$ cat src/rtl/ibex_pkg.sv
// Shared Ibex types, extended with the multiplier/divider share arbiter's
// state encoding and sizing constants.
package ibex_pkg;

  typedef enum logic [1:0] {
    MD_OP_MULL,
    MD_OP_MULH,
    MD_OP_DIV,
    MD_OP_REM
  } md_op_e;

  typedef enum logic [1:0] {
    MD_ARB_IDLE,
    MD_ARB_BUSY,
    MD_ARB_DRAIN,
    MD_ARB_RESP
  } md_arb_state_e;

  localparam int MdArbMaxReq = 4;
  localparam int MdArbIdxW   = $clog2(MdArbMaxReq);

  function automatic logic md_op_is_mult(md_op_e op);
    return (op == MD_OP_MULL) || (op == MD_OP_MULH);
  endfunction

endpackage

$ cat src/rtl/ibex_rr_pick.sv
// Combinational round-robin pick: first valid requester at or after i_ptr,
// wrapping at NumReq. Returns a one-hot grant and its index.
module ibex_rr_pick import ibex_pkg::*; #(
  parameter int NumReq = 2
) (
  input  logic [NumReq-1:0]    i_valid,
  input  logic [MdArbIdxW-1:0] i_ptr,
  output logic [NumReq-1:0]    o_grant,
  output logic [MdArbIdxW-1:0] o_idx,
  output logic                 o_any
);

  always_comb begin
    o_grant = '0;
    o_idx   = '0;
    o_any   = 1'b0;
    // k is the search distance from the pointer; smallest k wins
    for (int k = 0; k < NumReq; k++) begin
      for (int j = 0; j < NumReq; j++) begin
        if (!o_any && i_valid[j] && (((int'(i_ptr) + k) % NumReq) == j)) begin
          o_any      = 1'b1;
          o_grant[j] = 1'b1;
          o_idx      = MdArbIdxW'(j);
        end
      end
    end
  end

endmodule

$ cat src/rtl/ibex_md_share_arb.sv
// Shares one multi-cycle mult/div unit between NumReq requesters, round-robin.
// IBEX_MD_ARB_PERF_EN adds saturating grant and busy-cycle counters.
module ibex_md_share_arb import ibex_pkg::*; #(
  parameter int NumReq = 2
) (
  input  logic                     clk_i,
  input  logic                     rst_i,
  input  logic [NumReq-1:0]        req_valid_i,
  output logic [NumReq-1:0]        req_ready_o,
  input  md_op_e [NumReq-1:0]      req_op_i,
  input  logic [NumReq-1:0][1:0]   req_signed_mode_i,
  input  logic [NumReq-1:0][31:0]  req_op_a_i,
  input  logic [NumReq-1:0][31:0]  req_op_b_i,
  input  logic [NumReq-1:0]        req_kill_i,
  output logic [NumReq-1:0]        rsp_valid_o,
  input  logic [NumReq-1:0]        rsp_ready_i,
  output logic [31:0]              rsp_result_o,
  output logic                     md_mult_en_o,
  output logic                     md_div_en_o,
  output logic                     md_mult_sel_o,
  output logic                     md_div_sel_o,
  output md_op_e                   md_operator_o,
  output logic [1:0]               md_signed_mode_o,
  output logic [31:0]              md_op_a_o,
  output logic [31:0]              md_op_b_o,
  input  logic                     md_valid_i,
  input  logic [31:0]              md_result_i,
  output logic                     md_ready_id_o
`ifdef IBEX_MD_ARB_PERF_EN
  ,
  output logic [NumReq-1:0][31:0]  perf_grant_cnt_o,
  output logic [31:0]              perf_busy_cnt_o
`endif
);

  md_arb_state_e        r_state, w_state_n;
  logic [MdArbIdxW-1:0] r_rr_ptr, w_idx;
  logic [NumReq-1:0]    r_owner_oh, w_grant;
  logic                 w_any, w_hs, w_kill, w_rsp_hs, w_ready_id, w_active, w_is_mult;
  md_op_e               r_op, w_op;
  logic [1:0]           r_sm, w_sm;
  logic [31:0]          r_a, r_b, w_a, w_b, r_result;

  ibex_rr_pick #(.NumReq(NumReq)) u_pick (
    .i_valid (req_valid_i),
    .i_ptr   (r_rr_ptr),
    .o_grant (w_grant),
    .o_idx   (w_idx),
    .o_any   (w_any)
  );

  assign w_kill   = |(req_kill_i & r_owner_oh);
  assign w_rsp_hs = |(rsp_ready_i & r_owner_oh);

  always_comb begin
    w_op = MD_OP_MULL;
    w_sm = '0;
    w_a  = '0;
    w_b  = '0;
    for (int i = 0; i < NumReq; i++) begin
      if (w_grant[i]) begin
        w_op = req_op_i[i];
        w_sm = req_signed_mode_i[i];
        w_a  = req_op_a_i[i];
        w_b  = req_op_b_i[i];
      end
    end
  end

  always_comb begin
    w_state_n  = r_state;
    w_hs       = 1'b0;
    w_ready_id = 1'b0;
    case (r_state)
      MD_ARB_IDLE: begin
        if (w_any) begin
          w_hs      = 1'b1;
          w_state_n = MD_ARB_BUSY;
        end
      end
      MD_ARB_BUSY: begin
        // kill beats a same-cycle result: the result is consumed and dropped
        if (w_kill) begin
          w_ready_id = md_valid_i;
          w_state_n  = md_valid_i ? MD_ARB_IDLE : MD_ARB_DRAIN;
        end else if (md_valid_i) begin
          w_ready_id = 1'b1;
          w_state_n  = MD_ARB_RESP;
        end
      end
      MD_ARB_DRAIN: begin
        if (md_valid_i) begin
          w_ready_id = 1'b1;
          w_state_n  = MD_ARB_IDLE;
        end
      end
      MD_ARB_RESP: begin
        if (w_kill || w_rsp_hs) w_state_n = MD_ARB_IDLE;
      end
      default: w_state_n = MD_ARB_IDLE;
    endcase
  end

  always_ff @(posedge clk_i) begin
    if (rst_i) begin
      r_state    <= MD_ARB_IDLE;
      r_rr_ptr   <= '0;
      r_owner_oh <= '0;
      r_op       <= MD_OP_MULL;
      r_sm       <= '0;
      r_a        <= '0;
      r_b        <= '0;
      r_result   <= '0;
    end else begin
      r_state <= w_state_n;
      if (w_hs) begin
        r_owner_oh <= w_grant;
        r_op       <= w_op;
        r_sm       <= w_sm;
        r_a        <= w_a;
        r_b        <= w_b;
        r_rr_ptr   <= (w_idx == MdArbIdxW'(NumReq - 1)) ? '0 : w_idx + 1'b1;
      end
      if (r_state == MD_ARB_BUSY && md_valid_i && !w_kill) r_result <= md_result_i;
    end
  end

  // enables stay up through DRAIN: the unit cannot abort a started operation
  assign w_active         = (r_state == MD_ARB_BUSY) || (r_state == MD_ARB_DRAIN);
  assign w_is_mult        = md_op_is_mult(r_op);
  assign md_mult_en_o     = w_active & w_is_mult;
  assign md_mult_sel_o    = w_active & w_is_mult;
  assign md_div_en_o      = w_active & ~w_is_mult;
  assign md_div_sel_o     = w_active & ~w_is_mult;
  assign md_operator_o    = r_op;
  assign md_signed_mode_o = r_sm;
  assign md_op_a_o        = r_a;
  assign md_op_b_o        = r_b;
  assign md_ready_id_o    = w_ready_id;

  assign req_ready_o  = (r_state == MD_ARB_IDLE) ? w_grant : '0;
  assign rsp_valid_o  = (r_state == MD_ARB_RESP) ? r_owner_oh : '0;
  assign rsp_result_o = r_result;

`ifdef IBEX_MD_ARB_PERF_EN
  logic [NumReq-1:0][31:0] r_grant_cnt;
  logic [31:0]             r_busy_cnt;

  always_ff @(posedge clk_i) begin
    if (rst_i) begin
      r_grant_cnt <= '0;
      r_busy_cnt  <= '0;
    end else begin
      for (int i = 0; i < NumReq; i++) begin
        if (req_ready_o[i] && (r_grant_cnt[i] != '1)) r_grant_cnt[i] <= r_grant_cnt[i] + 32'd1;
      end
      if (w_active && (r_busy_cnt != '1)) r_busy_cnt <= r_busy_cnt + 32'd1;
    end
  end

  assign perf_grant_cnt_o = r_grant_cnt;
  assign perf_busy_cnt_o  = r_busy_cnt;
`endif

endmodule
$ cat config.mk
export PLATFORM = ihp-sg13g2
export DESIGN_NAME = ibex_md_share_arb
export DESIGN_NICKNAME = d
export VERILOG_FILES = /design/src/rtl/ibex_pkg.sv /design/src/rtl/ibex_rr_pick.sv /design/src/rtl/ibex_md_share_arb.sv
export SDC_FILE = /design/constraint.sdc
export NUM_CORES = 1
export LEC_CHECK = 0
export ABC_AREA = 1
export BUFFER_PORTS_ARGS = -buffer_cell sg13g2_buf_4
export CORE_ASPECT_RATIO = 1.25
export CORE_MARGIN = 22
export CORE_UTILIZATION = 45
export CTS_BUF_LIST = sg13g2_buf_8
export CTS_CLUSTER_DIAMETER = 100
export CTS_CLUSTER_SIZE = 8
export DETAILED_ROUTE_END_ITERATION = 10
export PLACE_DENSITY = 0.9
export SLEW_MARGIN = 40
export SYNTH_ARGS = -nofsm -noshare
export SYNTH_HDL_FRONTEND = slang
export SYNTH_HIERARCHICAL = 1
export SYNTH_SLANG_ARGS = --single-unit
$ cat constraint.sdc
create_clock -name clk_i -period 1.2 [get_ports clk_i]
set_clock_uncertainty 0.05 [all_clocks]
set_input_delay 0.12 -clock clk_i [delete_from_list [all_inputs] [get_ports clk_i]]
set_output_delay 0.12 -clock clk_i [all_outputs]
set_load 0.02 [all_outputs]
==> impl_metrics.json, run 1 <==
{
  "status": "finished with violations",
  "violations": "max-fanout violations",
  "io-pin-count": 286,
  "clk_pin_slew_ns": 0.03,
  "grt_overflow": 0,
  "power.density_nw_per_um2": 836,
  "drc": 0,
  "design.core.area_sq_um": 19500,
  "power_frac_comb_pct": 32.8,
  "die_x_microns": 170,
  "synth.avg_cell_area_sq_um": 17.3,
  "totalWireLength_mm": 28.3,
  "cts_buffers": 17,
  "drt_iter0_markers": 326,
  "cts_htree_levels": 4,
  "finalCriticalPeriod_ns": 1.14,
  "setup_viol": 0,
  "worstPathBufferInverterCount": 5,
  "post-dp-hpwl_mm": 23.6,
  "intPower_mw": 8.92,
  "hold_viol": 0,
  "worstPathCellList": "dlygate4sd3_1 -> buf_4 -> buf_1 -> buf_1 -> buf_1 -> a21oi_1",
  "ant_nets": 0,
  "antenna_cells": 0,
  "viasPerCell": 5.48,
  "grt_pass1_wl_mm": 40.1,
  "max_cap_violations": 0,
  "die_y_microns": 202,
  "vdd_drop_max_mv": 11.8,
  "required_ns": 1.26,
  "nWellTaps": 0,
  "worstPathMaxFanout": 8,
  "start_kind": "primary input",
  "ctsRootBufferMaster": "buf_8",
  "clk_path_buf_depth": 2,
  "yosysWarnings": 4,
  "gp_congestion": 0.598,
  "fp-row-count": 41,
  "crit_path_end_kind": "register",
  "crit_family": "buffers and inverters",
  "syn_area_sq_um": 8940,
  "sw_frac_of_total_pct": 27.2,
  "max_slew_margin_pct": 93.3,
  "final_nets": 1150,
  "seq_power_share_pct": 51.6,
  "clk_latency_ns": 0.23,
  "clock-sinks": 105,
  "p_clk_share_pct": 15.6,
  "antenna_found_initial": 0,
  "critPathMostFrequentCell": "buf_1",
  "drt-wirelength-per-cell_microns": 29.0,
  "port_buffers": 285,
  "criticalPathCategory": "in -> reg",
  "drv_fanout": 1,
  "dieArea_sq_um": 34300,
  "r2r_slack_ns": 0.09,
  "vias": 5357,
  "track_usage_pct": 10.8,
  "slew_viol_final": 0,
  "grt_pass1_vias": 5319,
  "hp-class": "in -> reg",
  "slowest_delay_ns": 0.36,
  "p_leak_nw": 443,
  "fin_crit_sh_pct": 94.6,
  "layout-drive-gt1-share_pct": 36.4,
  "fmax_mhz": 881,
  "cts_tree": "done",
  "synthCells": 518,
  "fin_util_pct": 75.3,
  "grt_max_degree": 17,
  "total_power_mw": 12.3,
  "area_growth_pct": 64.1,
  "arrival_ns": 1.19,
  "critPathSlowestCell": "dlygate4sd3_1",
  "firstDrtPassIters": 4,
  "switchingPower_mw": 3.33,
  "initial_core_util_pct": 45.8,
  "worstMarginPinSlew_ns": 0.167
}
layout make-up:
| type | instances | area (sq um) |
|---|---|---|
| multi-input combinational | 322 | 2970 |
| clock inverter | 7 | 38.1 |
| fill | 816 | 4820 |
| sequential | 105 | 5150 |
| tie | 105 | 762 |
| clock buffer | 17 | 401 |
| inverter | 41 | 240 |
| timing repair buffer | 381 | 5110 |
routing by layer:
layer | track usage, % | wire (microns) | up-vias | share of wire [%]
Metal3 | 14.6 | 11000 | 200 | 39
Metal4 | 0.457 | 1570 | 0 | 5.5
Metal5 | 0 | 0 | - | 0
Metal2 | 30.4 | 15700 | 2446 | 56
Metal1 | - | - | 2711 | -
worst register-to-register path: cells and delay by family (launching register included):
| kind | cells | stage delay [ns] |
|---|---|---|
| and+or+nand+nor | 3 | 0.26 |
| buffers and inverters | 4 | 0.34 |
| AOI/OAI and AO/OA | 1 | 0.10 |
| DFF | 1 | 0.22 |
power groups by stage:
stage	Clock, mW	Combinational [mW]	Sequential [mW]
after detailed placement	0	3.88	6.37
after floorplan	0	1.53	6.74
after global routing	2.07	4.33	6.39
after CTS	1.95	3.94	6.32
final	1.92	4.02	6.32
after global placement	0	3.80	6.33
state kept, by name, summed over array words and instances, names as in the netlist:
register	cells
md_op_a_o	32
md_op_b_o	32
rsp_result_o	32
md_operator_o	2
md_signed_mode_o	2
r_owner_oh	2
r_state	2
r_rr_ptr	1
cell usage in the layout (no fill, tap or decap):
cell type and count:
buf_4 292, a21oi_1 106, tiehi 105, dfrbpq_1 104, a22oi_1 68, o21ai_1 65, nand2_1 54, buf_1 50
inv_1 43, buf_8 23, buf_2 23, dlygate4sd3_1 10, nor2_1 7, nor2_2 5, nand3_1 4, inv_2 3
nor2b_2 3, nand2_2 3, nor2b_1 2, nand2b_1 2, inv_4 2, and2_1 1, nor3_2 1, nor3_1 1
dfrbpq_2 1
per-stage QoR:
stage                     hold WS [ns]  cells  instance area [sq um]  worst slack, ns  setup TNS (ns)
after floorplan                  0.184    622                   9690            0.189               0
after global placement           0.228    941                  13900          -0.0436          -0.127
after detailed placement         0.229    941                  13900          -0.0645          -0.944
after CTS                      0.00105    970                  14500           0.0147               0
after global routing           0.00451    978                  14700         -0.00746        -0.00746
final                           0.0182    978                  14700           0.0643               0
worst paths after layout:
path              cells after the start               end             start
setup / recovery                      6     md_op_a_o[22]             rst_i
hold / removal                        3     md_op_a_o[20]    req_op_a_i[52]
setup reg to reg                      8   rsp_result_o[2]        r_state[0]
hold reg to reg                       2  rsp_result_o[31]  rsp_result_o[31]
repair_timing:
| item | in CTS | in global routing |
|---|---|---|
| pin swaps | 2 | 2 |
| setup buffers | 1 | 2 |
| hold buffers | 4 | 6 |
| endpoints found under the hold margin | 3 | 6 |
| resized for setup | 5 | 18 |
| setup endpoints to repair | 56 | 64 |
(Power assumes the default switching activity.)
==> run 2, diff against run 1 <==
--- a/config.mk
+++ b/config.mk
@@ -10,8 +10,8 @@
 export CORE_ASPECT_RATIO = 1.25
 export CORE_MARGIN = 22
 export CORE_UTILIZATION = 45
-export CTS_BUF_LIST = sg13g2_buf_8
-export CTS_CLUSTER_DIAMETER = 100
+export CTS_BUF_LIST = sg13g2_buf_16
+export CTS_CLUSTER_DIAMETER = 200
 export CTS_CLUSTER_SIZE = 8
 export DETAILED_ROUTE_END_ITERATION = 10
 export PLACE_DENSITY = 0.9
==> constraint.sdc (replaced) <==
create_clock -name clk_i -period 1.2 [get_ports clk_i]
set_clock_uncertainty 0.05 [all_clocks]
set_input_delay 0.24 -clock clk_i [delete_from_list [all_inputs] [get_ports clk_i]]
set_output_delay 0.24 -clock clk_i [all_outputs]
set_load 0.02 [all_outputs]
==> run 2 against run 1 <==
Net effect:
- the flow still finishes with violations (max-fanout violations)
- non-clock buffer count is 9 lower
- via count is 3.3% lower
- global-route usage is 0.070 points higher
- maximum frequency is 2.0% lower
- sequential cell count stayed put
- register-to-register slack worse by 0.02 ns
- clock-buffer cell count stayed put
- core utilization is 1.7 points higher
- die area stayed put
- power is 11% higher
- largest cell class unchanged
- largest power group unchanged
==> impl_metrics.json, run 2 (synthesized netlist as in run 1, its figures left out) <==
{
  "criticalPathCategory": "reg -> out",
  "port_buffers": 285,
  "nWellTaps": 0,
  "antenna_cells": 0,
  "clk_latency_ns": 0.21,
  "clk_path_buf_depth": 2,
  "firstDrtPassIters": 4,
  "start_kind": "register",
  "r2r-start": "r_state[0]",
  "cts_buffers": 17,
  "clock-sinks": 105,
  "cts_tree": "done",
  "die_x_microns": 170,
  "cp-startpoint": "r_rr_ptr[0]",
  "whs_ns": 0.136,
  "layout-drive-gt1-share_pct": 36.8,
  "final_nets": 1141,
  "placed_cells": 940,
  "design.core.area_sq_um": 19500,
  "slowest_delay_ns": 0.19,
  "vdd_drop_max_mv": 14.9,
  "fin_crit_sh_pct": 96.5,
  "ctsRootBufferMaster": "buf_16",
  "finalCriticalPeriod_ns": 1.16,
  "critPathMostFrequentCell": "nand2_1",
  "p_leak_nw": 435,
  "area_growth_pct": 67.8,
  "fp-row-count": 41,
  "grt_pass1_wl_mm": 40.4,
  "crit_path_end_kind": "primary output",
  "grt_overflow": 0,
  "total_power_mw": 13.6,
  "worstMarginPinSlew_ns": 0.234,
  "totalWireLength_mm": 28.5,
  "fmax_mhz": 863,
  "hp-class": "in -> reg",
  "ant_nets": 0,
  "drc": 0,
  "status": "finished with violations",
  "slew_viol_final": 0,
  "arrival_ns": 0.87,
  "stdcell_count": 969,
  "worstPathMaxFanout": 3,
  "grt_pass1_vias": 5262,
  "final_common_cell": "buf_4",
  "power.density_nw_per_um2": 906,
  "violations": "max-fanout violations",
  "drv_fanout": 1,
  "max_slew_margin_pct": 90.7,
  "setup_ws_ns": 0.0417,
  "cts_hold_buf": 0,
  "viasPerCell": 5.35,
  "setup_viol": 0,
  "drt-wirelength-per-cell_microns": 29.4,
  "final_cell_mix": "290 x buf_4, 106 x a21oi_1, 105 x tiehi",
  "io-pin-count": 286,
  "max_cap_violations": 0,
  "drt_iter0_markers": 280,
  "gp_congestion": 0.614,
  "track_usage_pct": 10.9,
  "initial_core_util_pct": 45.8,
  "required_ns": 0.91,
  "critPathSlowestCell": "dfrbpq_2",
  "vias": 5180,
  "r2r_slack_ns": 0.07,
  "cts_htree_levels": 4,
  "die_y_microns": 202,
  "hold_viol": 0,
  "min_from": "rst_i",
  "worstPathCellList": "nand2_1 -> nand2_1 -> inv_1 -> buf_2 -> nor3_2 -> buf_8",
  "dieArea_sq_um": 34300,
  "preCtsSetupSlack_ns": -0.143,
  "post-dp-hpwl_mm": 23.7,
  "clk_pin_slew_ns": 0.03,
  "grt_max_degree": 17,
  "fin_setup_tns_ns": 0,
  "antenna_found_initial": 0
}
run 2: final timing paths:
kind,end,cells after the start
worst min register to register,rsp_result_o[7],2
worst max register to register,rsp_result_o[29],8
worst min-delay path,md_op_b_o[13],2
worst max-delay path,req_ready_o[1],6
run 2: layout make-up:
type / count / area, sq um
flip-flops and latches: 105 / 5150
clock inverters: 7 / 38.1
fillers: 791 / 4490
clock buffers: 17 / 771
repair buffers: 372 / 5080
tie cells: 105 / 762
multi-input cells: 322 / 2960
inverters: 41 / 232
run 2: report_power, final:
group / switching (mW) / internal [mW]
Clock: 1.03 / 2.06
Sequential: 0.365 / 5.98
Combinational: 2.14 / 2.00
Total: 3.54 / 10.0
run 2: layer usage:
layer   GRT usage [%]  wire length (microns)  part of all wire (%)
Metal5              0                     30                  0.11
Metal4          0.228                    791                   2.8
Metal3           14.9                  11000                    39
Metal2           30.6                  16600                    58
run 2: critical path: cells and delay by family, from the launching register on:
family	cells	cell delay [ns]
AND/OR/NAND/NOR	3	0.22
buffers and inverters	3	0.23
flip-flops	1	0.19
run 2: repair_timing:
item                       in CTS  in global routing
setup endpoints to repair      37                 29
gates resized for setup         6                 12
pin swaps                       1                  3
setup buffers                   1                  4
run 2: through the flow:
| step | cell area, sq um | utilization [%] |
|---|---|---|
| finish | 15000 | 77.0 |
| global route | 15000 | 77.0 |
| CTS | 14900 | 76.6 |
| detailed placement | 14100 | 72.2 |
| global placement | 14100 | 72.2 |
| floorplan | 9690 | - |
==> run 3, diff against run 2 <==
--- a/config.mk
+++ b/config.mk
@@ -5,7 +5,6 @@
 export SDC_FILE = /design/constraint.sdc
 export NUM_CORES = 1
 export LEC_CHECK = 0
-export ABC_AREA = 1
 export BUFFER_PORTS_ARGS = -buffer_cell sg13g2_buf_4
 export CORE_ASPECT_RATIO = 1.25
 export CORE_MARGIN = 22
@@ -14,7 +13,8 @@
 export CTS_CLUSTER_DIAMETER = 200
 export CTS_CLUSTER_SIZE = 8
 export DETAILED_ROUTE_END_ITERATION = 10
-export PLACE_DENSITY = 0.9
+export MAX_ROUTING_LAYER = Metal4
+export PLACE_DENSITY = 0.86
 export SLEW_MARGIN = 40
 export SYNTH_ARGS = -nofsm -noshare
 export SYNTH_HDL_FRONTEND = slang
==> run 3 against run 2 <==
Net effect:
- the flow finishes with violations (max-fanout violations, negative setup slack)
- hold slack improved by 0.090 ns
- largest cell class is now non-clock buffers
- cell count rose by 19%
- critical endpoint is now md_ready_id_o
- sequential power fell by 13%
==> impl_metrics.json, run 3 <==
{
  "antenna_found_initial": 0,
  "grt_pass1_vias": 6465,
  "port_buffers": 285,
  "wl_metal4_mm": 1.39,
  "p_leak_nw": 582,
  "firstDrtPassIters": 5,
  "dieArea_sq_um": 41000,
  "hold_viol": 0,
  "grt_max_degree": 17,
  "totalWireLength_mm": 32.2,
  "design.core.area_sq_um": 24500,
  "required_ns": 0.91,
  "power.density_nw_per_um2": 643,
  "whs_endpoint": "r_owner_oh[1]",
  "drt-wirelength-per-cell_microns": 27.9,
  "final_cell_mix": "289 x buf_4, 105 x tiehi, 102 x dfrbpq_1",
  "vias": 6272,
  "clk_pin_slew_ns": 0.02,
  "wl_metal2_mm": 19.0,
  "rsz0062_at_grt": "true",
  "r2r_slack_ns": 0.03,
  "synthCells": 668,
  "die_x_microns": 186,
  "clock-sinks": 105,
  "highest_layer": "Metal4",
  "fmax_mhz": 823,
  "p_clk_share_pct": 26.7,
  "power_frac_comb_pct": 25.8,
  "slew_viol_final": 0,
  "drc": 0,
  "worstPathMaxFanout": 4,
  "switchingPower_mw": 2.53,
  "seq_power_share_pct": 47.4,
  "cts_hold_buf": 0,
  "placed_area_sq_um": 16700,
  "cts_buffers": 17,
  "multiInputGateArea_sq_um": 5210,
  "ant_nets": 0,
  "drt_iter0_markers": 334,
  "worstReg2RegEnd": "md_op_a_o[27]",
  "status": "finished with violations",
  "max_slew_margin_pct": 92.5,
  "clk_path_buf_depth": 2,
  "cp-startpoint": "r_state[0]",
  "ctsRootBufferMaster": "buf_16",
  "cts_htree_levels": 4,
  "finalCriticalPeriod_ns": 1.22,
  "fillers": 1090,
  "vdd_drop_max_mv": 7.51,
  "setup_ws_ns": -0.0156,
  "criticalPathCategory": "reg -> out",
  "synth.avg_cell_area_sq_um": 16.9,
  "viasPerCell": 5.43,
  "grt_overflow": 0,
  "arrival_ns": 0.93,
  "antenna_cells": 0,
  "min_path_cells": 3,
  "r2r-start": "r_rr_ptr[0]",
  "preCtsSetupSlack_ns": -0.0857,
  "start_kind": "register",
  "sw_frac_of_total_pct": 21.9,
  "area_growth_pct": 59.7,
  "violations": "max-fanout violations, negative setup slack",
  "post-dp-hpwl_mm": 26.8,
  "whs_ns": 0.226,
  "seq_area_sq_um": 5150,
  "final_area_sq_um": 18000,
  "wl_metal3_mm": 11.9,
  "cts_tree": "done",
  "final_common_cell": "buf_4",
  "min_from": "rst_i",
  "fin_crit_sh_pct": 101,
  "crit_path_end_kind": "primary output",
  "fp-row-count": 46,
  "track_usage_pct": 14.2,
  "clk_latency_ns": 0.21,
  "die_y_microns": 221,
  "setup_viol": 4,
  "max_cap_violations": 0,
  "nWellTaps": 0,
  "syn_area_sq_um": 11300,
  "worstMarginPinSlew_ns": 0.187,
  "yosysWarnings": 4,
  "hp-class": "in -> reg",
  "final_nets": 1328,
  "layout-drive-gt1-share_pct": 35.2,
  "ff2ff_path_depth": 8,
  "gp_congestion": 0.717,
  "intPower_mw": 9.04,
  "io-pin-count": 286,
  "drv_fanout": 1,
  "grt_pass1_wl_mm": 46.9,
  "initial_core_util_pct": 45.9
}
[run 3: cell type report]
type / count / share of cell area (%)
Clock buffer: 17 / 4.28
Tie cell: 105 / 4.23
Inverter: 8 / 0.242
Timing Repair Buffer: 442 / 33.5
Multi-Input combinational cell: 472 / 28.9
Clock inverter: 7 / 0.212
Sequential cell: 105 / 28.6
[run 3: through the flow]
step / TNS [ns] / instances / utilization [%] / power [mW]
2_1_floorplan: 0 / 772 / - / 7.06
3_3_place_gp: -0.302 / 1122 / 68.1 / 8.26
3_5_place_dp: -2.39 / 1123 / 68.1 / 8.32
4_1_cts: -0.0691 / 1154 / 72.1 / 11.5
5_1_grt: -0.648 / 1156 / 73.4 / 12.0
6_report: -0.0489 / 1156 / 73.4 / 11.6
[run 3: critical path, stage by stage, from the launching register on]
cell	delay (ns)
dfrbpq_2	0.20
xor2_1	0.20
buf_1	0.12
and2_1	0.10
buf_8	0.08
[run 3: routing by layer]
layer,track usage (%),vias to the layer above
Metal2,28.7,2793
Metal3,13.5,170
Metal1,-,3309
Metal5,-,-
Metal4,0.639,0
[run 3: power by group through the flow]
| stage | registers (mW) | clock network, mW | logic (mW) |
|---|---|---|---|
| floorplan | 5.70 | 0 | 1.36 |
| global placement | 5.52 | 0 | 2.74 |
| detailed placement | 5.53 | 0 | 2.79 |
| CTS | 5.49 | 3.15 | 2.85 |
| global route | 5.52 | 3.27 | 3.19 |
| finish | 5.49 | 3.09 | 2.99 |
[run 3: worst max-delay path by stage]
stage,to,slack [ns],cells past startpoint
after floorplan,req_ready_o[1],0.12,6
after CTS,md_mult_sel_o,-0.02,3
after global routing,md_ready_id_o,-0.08,4
after detailed placement,md_op_b_o[14],-0.09,8
final,md_ready_id_o,-0.02,4
after global placement,md_op_a_o[20],-0.02,9
[run 3: what timing repair did]
item | CTS | global route
pin swaps | 2 | 17
setup endpoints to repair | 9 | 90
setup buffers | 7 | 2
cloned | 0 | 0
gates resized for setup | 19 | 48
